`src/rtl/alu_selftest.sv`:
```
// Self-checking stimulus/check engine for ALU blocks: LFSR operands,
// round-robin opcodes, latency-aligned golden compare and error capture.
module alu_selftest #(
    parameter int          WIDTH   = 16,
    parameter int          N_VEC   = 64,
    parameter int          LATENCY = 1,
    parameter logic [31:0] SEED    = 32'h0000_0001,
    parameter int          ERR_W   = 8
) (
    input  logic                     i_clk,
    input  logic                     i_rst_n,
    input  logic                     i_run,
    output logic                     o_running,
    output logic                     o_done,
    output logic                     o_passed,
    output logic [2:0]               o_op,
    output logic [WIDTH-1:0]         o_arg0,
    output logic [WIDTH-1:0]         o_arg1,
    input  logic [WIDTH-1:0]         i_data,
    output logic [ERR_W-1:0]         o_err_count,
    output logic [$clog2(N_VEC):0]   o_fail_index
);

    localparam int              FI_W = $clog2(N_VEC) + 1;
    localparam logic [31:0]     MASK = 32'h8020_0003;
    localparam logic [FI_W-1:0] LAST = FI_W'(N_VEC - 1);
    localparam logic [2:0]      DLAT = (LATENCY > 0) ? 3'(LATENCY - 1) : 3'd0;

    typedef enum logic [1:0] {IDLE, RUN, DRAIN, DONE} state_t;

    state_t            state, state_n;
    logic [31:0]       lfsr, lfsr_n;
    logic [FI_W-1:0]   idx, idx_n;
    logic [2:0]        dcnt;
    logic              last;
    logic              start;

    logic              iv;
    logic [WIDTH-1:0]  ie;
    logic              cv;
    logic [WIDTH-1:0]  ce;
    logic [FI_W-1:0]   ci;
    logic              cmp_en;

    function automatic logic [WIDTH-1:0] golden(
        input logic [2:0]       op,
        input logic [WIDTH-1:0] a,
        input logic [WIDTH-1:0] b
    );
        logic [WIDTH-1:0] r;
        r = '0;
        unique case (op)
            3'd0: r = ~a;
            3'd1: r = a & b;
            3'd2: r = a | b;
            3'd3: r = a ^ b;
            3'd4: r = a + b;
            3'd5: r = a - b;
            3'd6: r = {a[WIDTH-2:0], 1'b0};
            3'd7: r = {a[WIDTH-1], a[WIDTH-1:1]};
        endcase
        return r;
    endfunction

    assign lfsr_n = lfsr[0] ? ((lfsr >> 1) ^ MASK) : (lfsr >> 1);
    assign idx_n  = idx + FI_W'(1);
    assign last   = (idx == LAST);
    assign start  = (state == IDLE) && i_run;

    // FSM
    always_ff @(posedge i_clk or negedge i_rst_n) begin
        if (!i_rst_n) state <= IDLE;
        else          state <= state_n;
    end

    always_comb begin
        state_n = state;
        unique case (state)
            IDLE:  if (i_run) state_n = RUN;
            RUN: begin
                if (!i_run)    state_n = IDLE;
                else if (last) state_n = (LATENCY == 0) ? DONE : DRAIN;
            end
            DRAIN: begin
                if (!i_run)         state_n = IDLE;
                else if (dcnt == 0) state_n = DONE;
            end
            DONE:  if (!i_run) state_n = IDLE;
        endcase
    end

    // Issue stage: outputs always show the vector being issued
    always_ff @(posedge i_clk or negedge i_rst_n) begin
        if (!i_rst_n) begin
            lfsr   <= SEED;
            idx    <= '0;
            o_op   <= '0;
            o_arg0 <= '0;
            o_arg1 <= '0;
            dcnt   <= '0;
        end else begin
            if (start) begin
                lfsr   <= SEED;
                idx    <= '0;
                o_op   <= '0;
                o_arg0 <= SEED[WIDTH-1:0];
                o_arg1 <= SEED[31 -: WIDTH];
            end else if (state == RUN && i_run && !last) begin
                lfsr   <= lfsr_n;
                idx    <= idx_n;
                o_op   <= idx_n[2:0];
                o_arg0 <= lfsr_n[WIDTH-1:0];
                o_arg1 <= lfsr_n[31 -: WIDTH];
            end
            if (state == RUN)
                dcnt <= DLAT;
            else if (state == DRAIN && dcnt != 0)
                dcnt <= dcnt - 3'd1;
        end
    end

    assign iv = (state == RUN);
    assign ie = golden(o_op, o_arg0, o_arg1);

    generate
        if (LATENCY == 0) begin : g_nolat
            assign cv = iv;
            assign ce = ie;
            assign ci = idx;
        end else begin : g_lat
            logic             pv [LATENCY];
            logic [WIDTH-1:0] pe [LATENCY];
            logic [FI_W-1:0]  pi [LATENCY];

            // Flushed while idle so an aborted run leaves nothing in flight
            always_ff @(posedge i_clk or negedge i_rst_n) begin
                if (!i_rst_n) begin
                    for (int k = 0; k < LATENCY; k++) begin
                        pv[k] <= 1'b0;
                        pe[k] <= '0;
                        pi[k] <= '0;
                    end
                end else begin
                    pv[0] <= iv && (state != IDLE);
                    pe[0] <= ie;
                    pi[0] <= idx;
                    for (int k = 1; k < LATENCY; k++) begin
                        pv[k] <= pv[k-1] && (state != IDLE);
                        pe[k] <= pe[k-1];
                        pi[k] <= pi[k-1];
                    end
                end
            end

            assign cv = pv[LATENCY-1];
            assign ce = pe[LATENCY-1];
            assign ci = pi[LATENCY-1];
        end
    endgenerate

    assign cmp_en = cv && i_run && (state == RUN || state == DRAIN);

    // Results persist until the next run starts
    always_ff @(posedge i_clk or negedge i_rst_n) begin
        if (!i_rst_n) begin
            o_err_count  <= '0;
            o_fail_index <= '1;
        end else if (start) begin
            o_err_count  <= '0;
            o_fail_index <= '1;
        end else if (cmp_en && (i_data != ce)) begin
            if (o_err_count != '1)
                o_err_count <= o_err_count + ERR_W'(1);
            if (o_err_count == '0)
                o_fail_index <= ci;
        end
    end

    assign o_running = (state == RUN) || (state == DRAIN);
    assign o_done    = (state == DONE);
    assign o_passed  = (state == DONE) && (o_err_count == '0);

endmodule

```
`config.mk`:
```
export PLATFORM = asap7
export DESIGN_NAME = alu_selftest
export DESIGN_NICKNAME = d
export VERILOG_FILES = /design/src/rtl/alu_selftest.sv
export SDC_FILE = /design/constraint.sdc
export NUM_CORES = 1
export LEC_CHECK = 0
export ABC_AREA = 1
export BUFFER_PORTS_ARGS = -buffer_cell BUFx2_ASAP7_75t_R
export CORE_MARGIN = 2
export CORE_UTILIZATION = 48
export CORNER = BC
export DETAILED_ROUTE_END_ITERATION = 7
export HOLD_SLACK_MARGIN = 2.0
export MAX_ROUTING_LAYER = M5
export PLACE_DENSITY_LB_ADDON = 0.2
export SETUP_SLACK_MARGIN = 50.0
export SLEW_MARGIN = 15
export SYNTH_ARGS = -nofsm -noshare
export SYNTH_HDL_FRONTEND = slang
export SYNTH_SLANG_ARGS = --single-unit
```
`constraint.sdc`:
```
# times in ps, capacitances in fF
create_clock -name i_clk -period 420 [get_ports i_clk]
set_input_delay 21 -clock i_clk [delete_from_list [all_inputs] [get_ports i_clk]]
set_output_delay 21 -clock i_clk [all_outputs]
set_load 3 [all_outputs]
```
==> results_dict.tcl, run 1 <==
set metrics [dict create \
    tritoncts "built" \
    vias 7174 \
    fmax_mhz 2910 \
    grt_start_max_net_pins 52 \
    io-pin-count 72 \
    finalNetCount 925 \
    unrepaired_setup_endpoints_after_global_routing "no" \
    skew_ps 4.94 \
    hold_fails_final_rpt 2 \
    viasPerCell 7.07 \
    leakagePower_nw 62.9 \
    worst_ep_arrival_time_ps 379 \
    dr.first_iter.drc_count 205 \
    finalSetupViolCount 0 \
    yosys_warnings 1 \
    path_class_of_the_lowest_slack_min_delay_path "input pin to async pin" \
    grt_pass1_wl_microns 3490 \
    worst_hold_slack_ps -0.387 \
    first_global_vias 6584 \
    required_ps 455 \
    final_min_period_over_clock_period 0.819 \
    postSynth.topFlopCell "DFFASRHQNx1" \
    m3WireLength_microns 1050 \
    drt_first_pass_iters 4 \
    timing_worst_slew_pin_value_ps 215 \
    synth.area.top_cells "DFFASRHQNx1, NAND2x1, OAI21x1" \
    place.detailed.instances 997 \
    clkSinkCount 84 \
    clock_tree.buffer_depth 2 \
    width_of_the_die_microns 18.5 \
    avgSynthCellArea_sq_um 0.125 \
    final_critical_path_setup_slack_ps 76.0 \
    netlist.top_cell.by_area "DFFASRHQNx1" \
    floorplan.die.height_microns 18.5 \
    numCtsBuffers 9 \
    wl_m4_microns 236 \
    start_util 0.498 \
    average_detailed_routed_wire_length_per_instance_microns 2.18 \
    clkLatencyLatePin_ps 51 \
    area.sequential_sq_um 31.8 \
    synth.most_common_cell "INVx1" \
    netlist_instances 803 \
    worst_r2r_path_depth 13 \
    critical_path.startpoint_type "flop" \
    p_per_area_nw_per_um2 18100 \
    place_congestion 0.627 \
    grtUsageTotal 0.103 \
    cap_violations 0 \
    finalSetupTns_ps 0 \
    final_cells 1014 \
    slew_violations 0 \
    post-route-min-period_ps 344 \
    synth_top_area_share 0.317 \
    syn_area_sq_um 100 \
    port-buffer-count 71 \
    result_of_the_run "finished with violations" \
    async_flop_share 1.00 \
    multi_input_comb_area_sq_um 58.2 \
    m2_length_microns 870 \
    crit_fanout 16 \
    yosys-top-cells-count "INVx1, DFFASRHQNx1, NAND2x1" \
    filler_instances 1209 \
    drt-total-wl_microns 2210 \
    antennaDiodeCount 0 \
    area_delta_synth_final_pct 9.20 \
    cts.repair.resized 0 \
    setup.worst_path.class "flop to flop" \
    post_route_cells_drive_above_1_share 0.257 \
    power.total_w 0.00198 \
    drt_drc_violations_left 0 \
    peakVddDrop_uv 5480 \
    cts_max_level 3 \
    synth.yosys.seq_area_share 0.317 \
    r2r_slack_ps 76 \
    coreArea_sq_um 202 \
    place_ws_ps 82.9 \
    path_clk_slew_ps 23 \
    drtAntennaViolNets 0 \
    hpwl_microns 1700 \
    postSynthRegisterBits 84 \
    floorplan.die_area_sq_um 341 \
    row_count 52 \
    grt.overflow.total 0 \
    dr.max_layer_used "M5" \
    clock_tree.root_cell "BUFx4" \
    synth.distinct_cells 39 \
    worst_setup_path_end_kind "flop" \
    violated_checks "hold timing" \
    max_slew_margin 0.329 \
]
cell families after synthesis:
group                      after synthesis  share of synthesized area
buffers and inverters                  174                      0.103
adders and majority gates                2                    0.00334
xor gates and xnor gates                41                     0.0656
AOI/OAI and AO/OA                      206                      0.223
DFF                                     84                      0.317
other                                    1                   0.000436
and+or+nand+nor                        295                      0.287
critical path, stage by stage (launching register included):
cell         delay, ps
DFFASRHQNx1         71
NOR2x2              28
NAND2x2             40
OAI21x1             36
XOR2x1              27
XOR2x2              38
INVx2                7
NOR2x1              12
AOI21x1             12
OAI21x1             15
NOR2x1              11
AOI21x1             10
NAND2x1              9
AOI21x1              9
registers in the layout, summed over array words and instances, names as in the netlist:
| signal | flops |
|---|---|
| state | 2 |
| o_op | 2 |
| o_err_count | 8 |
| dcnt | 3 |
| ce | 16 |
| idx | 5 |
| lfsr | 2 |
| ci | 7 |
| o_fail_index | 7 |
| cv | 1 |
| o_arg0 | 15 |
| o_arg1 | 16 |
where the power goes:
| part | total [W] | switching, W | internal (W) |
|---|---|---|---|
| Clock | 0.000205 | 0.000125 | 0.0000805 |
| Combinational | 0.00136 | 0.000797 | 0.000564 |
| Sequential | 0.000414 | 0.0000721 | 0.000342 |
| Total | 0.00198 | 0.000994 | 0.000987 |
per-stage QoR:
| stage | cell area [sq um] | utilization |
|---|---|---|
| global placement | 107 | 0.532 |
| CTS | 110 | 0.544 |
| floorplan | 104 | - |
| detailed placement | 107 | 0.532 |
| finish | 110 | 0.544 |
| global route | 110 | 0.544 |
final cells by class:
cell class / count / share of cell area
clock inverter: 6 / 0.00984
clock buffer: 10 / 0.0105
tap: 104 / 0.0277
timing repair buffer: 79 / 0.0540
tie: 84 / 0.0335
sequential: 84 / 0.290
multi-input combinational: 544 / 0.530
inverter: 103 / 0.0439
timing repair:
action / CTS / global route
hold endpoints to repair: 2 / 0
setup buffers: 0 / 0
hold buffers: 1 / 0
final timing paths:
kind,startpoint,endpoint
min reg2reg,idx[6]$_DFFE_PN0P_,ci[6]$_DFF_PN0_
min,i_rst_n,o_arg1[1]$_DFFE_PN0P_
max reg2reg,idx[2]$_DFFE_PN0P_,ce[15]$_DFF_PN0_
max in group asynchronous,i_rst_n,o_fail_index[1]$_DFFE_PN1P_
max,idx[2]$_DFFE_PN0P_,ce[15]$_DFF_PN0_
min in group i_clk,i_run,state[1]$_DFFE_PN0P_
placed cells by master, fill, tap and decap left out, types with 7 or more instances in the layout:
cell type	n
AOI21x1	36
AND5x1	8
NOR2x2	7
BUFx4	9
INVx2	12
NOR2x1	46
BUFx2	72
NAND2x2	10
NAND2x1	81
INVx1	88
XNOR2x2	9
AOI22x1	7
NOR3x1	7
TIEHIx1	84
AND2x2	32
XOR2x2	31
AND3x1	67
OA211x2	13
OR5x1	12
AO21x1	64
OA21x2	14
AO22x1	12
DFFASRHQNx1	84
OAI21x1	52
NAND3x1	12
per-layer routing:
layer,vias up,track usage
M1,2763,-
M2,3964,0.191
M3,399,0.153
M4,48,0.0246
M5,0,0.0165
M6,0,-
M7,-,-
Power figures use the tool's default switching activity.
==> inputs of run 2 (changes only) <==
==> constraint.sdc (replaced) <==
# times in ps, capacitances in fF
create_clock -name i_clk -period 330 [get_ports i_clk]
set_input_delay 16.5 -clock i_clk [delete_from_list [all_inputs] [get_ports i_clk]]
set_output_delay 16.5 -clock i_clk [all_outputs]
set_load 3 [all_outputs]
==> run 2 against run 1 <==
The run now ends clean. Non-clock buffer count increased by 65. Sequential power increased by 25%. Critical path type unchanged. Hold slack improved by 5.5 ps. Power increased by 37%.
==> results_dict.tcl, run 2 (same netlist as run 1, synthesis figures left out) <==
set metrics [dict create \
    finalSetupTns_ps 0 \
    hpwl_microns 1720 \
    m2_length_microns 916 \
    viasPerCell 7.17 \
    grtUsageTotal 0.107 \
    width_of_the_die_microns 18.5 \
    leakagePower_nw 71.5 \
    clkPwrFrac 0.088 \
    start_util 0.498 \
    clkSinkCount 84 \
    cap_violations 0 \
    drt_first_pass_iters 6 \
    dr.first_iter.drc_count 161 \
    hold_fails_final_rpt 0 \
    floorplan.die.height_microns 18.5 \
    most-common-layout-cells "INVx1, DFFASRHQNx1, TIEHIx1, NAND2x1, BUFx2" \
    tritoncts "built" \
    m3WireLength_microns 1130 \
    post_route_cells_drive_above_1_share 0.314 \
    path_class_of_the_lowest_slack_min_delay_path "input pin to async pin" \
    p_per_area_nw_per_um2 23400 \
    critical_path.startpoint_type "flop" \
    skew_ps 3.49 \
    grt.overflow.total 0 \
    finalSetupViolCount 0 \
    clkLatencyLatePin_ps 50 \
    timing_worst_slew_pin_value_ps 108 \
    port-buffer-count 71 \
    coreArea_sq_um 202 \
    row_count 52 \
    finalNetCount 991 \
    unrepaired_setup_endpoints_after_global_routing "yes" \
    required_ps 367 \
    drt_drc_violations_left 0 \
    setup.worst_path.class "flop to flop" \
    wl_m4_microns 262 \
    drtAntennaViolNets 0 \
    area_delta_synth_final_pct 15.3 \
    power.sequential.fraction 0.190 \
    grt_pass1_wl_microns 3590 \
    filler_instances 1176 \
    combinationalPowerShare 0.722 \
    final_min_period_over_clock_period 0.871 \
    final_core_utilization 0.574 \
    cts_max_level 3 \
    result_of_the_run "completed" \
    grt_start_max_net_pins 46 \
    first_global_vias 6691 \
    slew_violations 0 \
    worst_ep_arrival_time_ps 324 \
    switchingPower_w 0.00132 \
    antennaDiodeCount 0 \
    switching_share 0.488 \
    drt-total-wl_microns 2380 \
    io-pin-count 72 \
    intPower_w 0.00139 \
    crit_fanout 6 \
    numCtsBuffers 9 \
    clock_tree.buffer_depth 2 \
    place_congestion 0.650 \
    path_clk_slew_ps 22 \
    worst_setup_path_end_kind "flop" \
    layout.cells.most_common "INVx1" \
    peakVddDrop_uv 6450 \
    post-route-min-period_ps 287 \
    vias 7745 \
    fmax_mhz 3480 \
    floorplan.die_area_sq_um 341 \
    average_detailed_routed_wire_length_per_instance_microns 2.20 \
    clock_tree.root_cell "BUFx4" \
    max_slew_margin 0.662 \
]
run 2: cell count changes in the layout (fill, tap and decap cells not counted), moves of 2 or more:
cell    previous run  this run
BUFx3              6        57
BUFx6f             1         9
BUFx2             72        78
INVx1             88        86
INVx2             12        14
NOR2x2             7         9
run 2: worst paths after layout:
check / startpoint / end / slack (ps) / cells after the start
worst max-delay path: o_op[1]$_DFFE_PN0P_ / ce[13]$_DFF_PN0_ / 43 / 16
worst min-delay path: i_rst_n / o_fail_index[0]$_DFFE_PN1P_ / 5 / 4
worst max register to register: o_op[1]$_DFFE_PN0P_ / ce[13]$_DFF_PN0_ / 43 / 16
worst min register to register: idx[6]$_DFFE_PN0P_ / ci[6]$_DFF_PN0_ / 37 / 1
max in group asynchronous: i_rst_n / idx[2]$_DFFE_PN0P_ / 260 / 5
min in group i_clk: i_run / state[0]$_DFFE_PN0P_ / 6 / 5
run 2: per-stage QoR:
step / std cells / area, sq um / power [W] / hold WS (ps) / setup slack [ps]
6_report: 1080 / 116 / 0.00271 / 5.13 / 42.7
5_1_grt: 1080 / 116 / 0.00280 / 5.00 / 33.7
4_1_cts: 1064 / 114 / 0.00264 / 3.64 / 42.0
3_5_place_dp: 1010 / 109 / 0.00229 / 37.1 / 25.7
3_3_place_gp: 1010 / 109 / 0.00229 / 37.1 / 28.2
2_1_floorplan: 886 / 104 / 0.00209 / -9.29 / 37.2
run 2: final cells by class:
type / instances / area, sq um / share of cell area
Timing Repair Buffer: 144 / 12.0 / 0.104
Tap cell: 104 / 3.03 / 0.0262
Clock buffer: 10 / 0.991 / 0.00856
Inverter: 103 / 4.84 / 0.0418
Tie cell: 84 / 3.67 / 0.0317
Multi-Input combinational cell: 545 / 58.6 / 0.506
Sequential cell: 84 / 31.8 / 0.275
Clock inverter: 6 / 0.802 / 0.00692
run 2: power by group through the flow:
stage                     Clock [W]  Combinational, W  Sequential [W]
after floorplan                   0           0.00157        0.000513
after detailed placement          0           0.00176        0.000529
after global placement            0           0.00176        0.000527
after global routing       0.000252           0.00203        0.000523
final                      0.000238           0.00196        0.000516
after CTS                  0.000240           0.00188        0.000517
run 2: repair_timing:
action,4_1_cts,5_1_grt
setup endpoints to repair,50,20
setup buffers,32,15
cloned,0,1
endpoints found under the hold margin,26,0
hold buffers,6,0
gates resized for setup,12,3
pin swaps,21,24
run 2: layer usage:
| metal | GRT usage | share of wire |
|---|---|---|
| M5 | 0.0212 | 0.029 |
| M3 | 0.160 | 0.47 |
| M2 | 0.198 | 0.39 |
| M6 | - | 0 |
| M7 | - | 0 |
| M4 | 0.0219 | 0.11 |
run 2: critical path: stages (launching register included):
cell and delay [ps]:
DFFASRHQNx1 55, INVx4 10, NOR2x2 10, NAND2x2 17, BUFx3 18, OAI21x1 11, XOR2x2 31, NAND2x1 11
NAND2x1 16, INVx1 9, NAND2x1 15, NAND2x1 10, OAI21x1 11, OAI21x1 14, AOI21x1 12, OAI21x1 11
AOI21x1 10
==> inputs of run 3 (changes only) <==
--- a/config.mk
+++ b/config.mk
@@ -7,6 +7,7 @@
 export LEC_CHECK = 0
 export ABC_AREA = 1
 export BUFFER_PORTS_ARGS = -buffer_cell BUFx2_ASAP7_75t_R
+export CORE_ASPECT_RATIO = 0.6
 export CORE_MARGIN = 2
 export CORE_UTILIZATION = 48
 export CORNER = BC
==> run 3 against run 2 <==
Flip-flop and latch count is the same. Critical path depth shrank 1. Count of clock-buffer cells in the layout grew 3. Fmax shrank 2.5%. Register-to-register slack worse by 7 ps. Clock skew grew 0.14 ps. Final cell count decreased by 3.1%. First-iteration DRC count rose by 29%. Setup slack got worse by 7.4 ps. Non-clock buffer count is 9 lower. Largest cell class unchanged. Highest routed layer unchanged.
==> results_dict.tcl, run 3 (same netlist as run 1, synthesis figures left out) <==
set metrics [dict create \
    filler_instances 1166 \
    rr_startpoint "o_op[1]$_DFFE_PN0P_" \
    clock_tree.root_cell "BUFx4" \
    port-buffer-count 71 \
    cts_max_level 3 \
    drtAntennaViolNets 0 \
    clkSinkCount 84 \
    vias 7679 \
    worst_hold_slack_ps 9.52 \
    width_of_the_die_microns 22.7 \
    row_count 40 \
    drt_first_pass_iters 3 \
    clkLatencyLatePin_ps 50 \
    floorplan.die_area_sq_um 345 \
    crit_fanout 5 \
    worst_ep_arrival_time_ps 332 \
    viasPerCell 7.33 \
    finalSetupTns_ps 0 \
    area.sequential_sq_um 31.8 \
    grt_pass1_wl_microns 3720 \
    critical_path.startpoint_type "flop" \
    finalNetCount 983 \
    path_clk_slew_ps 19 \
    result_of_the_run "completed" \
    holdPathStages 5 \
    dr.first_iter.drc_count 207 \
    unrepaired_setup_endpoints_after_global_routing "yes" \
    timing_worst_slew_pin_value_ps 188 \
    skew_ps 3.64 \
    required_ps 367 \
    worstHoldEndpoint "state[0]$_DFFE_PN0P_" \
    wl_m4_microns 452 \
    tritoncts "built" \
    most-common-layout-cells "INVx1, DFFASRHQNx1, TIEHIx1, NAND2x1, BUFx2" \
    average_detailed_routed_wire_length_per_instance_microns 2.39 \
    setup.worst_path.class "flop to flop" \
    coreArea_sq_um 201 \
    post_route_cells_drive_above_1_share 0.308 \
    place_congestion 0.662 \
    hold_fails_final_rpt 0 \
    first_global_vias 6457 \
    r2r-end "ce[12]$_DFF_PN0_" \
    min-delay-start "i_run" \
    clock_tree.buffer_depth 2 \
    leakagePower_nw 70.9 \
    r2r_slack_ps 35 \
    area_delta_synth_final_pct 14.1 \
    numCtsBuffers 9 \
    post-route-min-period_ps 295 \
    path_class_of_the_lowest_slack_min_delay_path "input pin to flop" \
    m2_length_microns 1100 \
    hpwl_microns 1960 \
    layout.cells.most_common "INVx1" \
    cap_violations 0 \
    max_slew_margin 0.411 \
    grt_start_max_net_pins 47 \
    finalSetupViolCount 0 \
    fmax_mhz 3390 \
    start_util 0.501 \
    m3WireLength_microns 898 \
    grtUsageTotal 0.113 \
    drt_drc_violations_left 0 \
    floorplan.die.height_microns 15.2 \
    io-pin-count 72 \
    worst_setup_path_end_kind "flop" \
    grt.overflow.total 0 \
    p_per_area_nw_per_um2 23700 \
    worst_r2r_path_depth 15 \
    antennaDiodeCount 0 \
    multi_input_comb_area_sq_um 58.9 \
    peakVddDrop_uv 6580 \
    final_min_period_over_clock_period 0.893 \
    slew_violations 0 \
    drt-total-wl_microns 2500 \
]
run 3: how the worst max path moves through the flow:
stage                            end                  start  depth (start not counted)
finish              ce[12]$_DFF_PN0_    o_op[1]$_DFFE_PN0P_                         15
global route        ce[12]$_DFF_PN0_    o_op[1]$_DFFE_PN0P_                         15
CTS                 ce[12]$_DFF_PN0_    o_op[1]$_DFFE_PN0P_                         15
detailed placement  ce[15]$_DFF_PN0_    o_op[1]$_DFFE_PN0P_                         16
global placement    ce[15]$_DFF_PN0_  o_arg1[2]$_DFFE_PN0P_                         14
floorplan           ce[15]$_DFF_PN0_    o_op[1]$_DFFE_PN0P_                         14
run 3: routing by layer:
metal | part of all wire | track usage
M2 | 0.44 | 0.248
M3 | 0.36 | 0.121
M4 | 0.18 | 0.0465
M5 | 0.020 | 0.0156
M6 | 0 | -
M7 | 0 | -
run 3: area by class of cell:
class	instances	share of cell area
Clock buffer	13	0.0151
Timing Repair Buffer	135	0.0968
Sequential cell	84	0.278
Tap cell	80	0.0204
Multi-Input combinational cell	546	0.514
Clock inverter	2	0.00153
Tie cell	84	0.0321
Inverter	103	0.0422
run 3: report_power, final:
part / internal [W] / switching [W] / leakage (nW) / total (W)
sequential: 0.000436 / 0.0000844 / 9.12 / 0.000521
combinational: 0.000839 / 0.00109 / 60.2 / 0.00193
clock: 0.000136 / 0.000131 / 1.58 / 0.000268
total: 0.00141 / 0.00130 / 70.9 / 0.00271
run 3: stage by stage:
step                       util  instances  total power (W)  cell area [sq um]  setup WS [ps]
after CTS                 0.562       1029          0.00264                113           37.4
after detailed placement  0.539        988          0.00230                108           25.3
final                     0.571       1047          0.00271                115           35.3
after global routing      0.571       1047          0.00281                115           26.9
after global placement    0.539        988          0.00229                108           27.5
after floorplan               -        886          0.00209                104           37.2
run 3: worst max-delay path, cell delays in order, from the launching register on:
cell and delay [ps]:
DFFASRHQNx1 55, INVx4 11, NOR2x2 15, NAND2x2 20
BUFx3 18, OAI21x1 14, AND2x2 22, OAI21x1 16
NAND2x1 16, NOR2x1 18, BUFx3 16, AND3x1 18
AOI21x1 10, AOI21x1 10, NAND2x1 9, AOI21x1 10
run 3: timing repair:
item	in CTS	in global routing
pin swaps	18	26
setup endpoints to repair	44	43
resized for setup	8	6
endpoints found under the hold margin	19	0
gates cloned	3	0
hold buffers	3	0
setup buffers	20	18
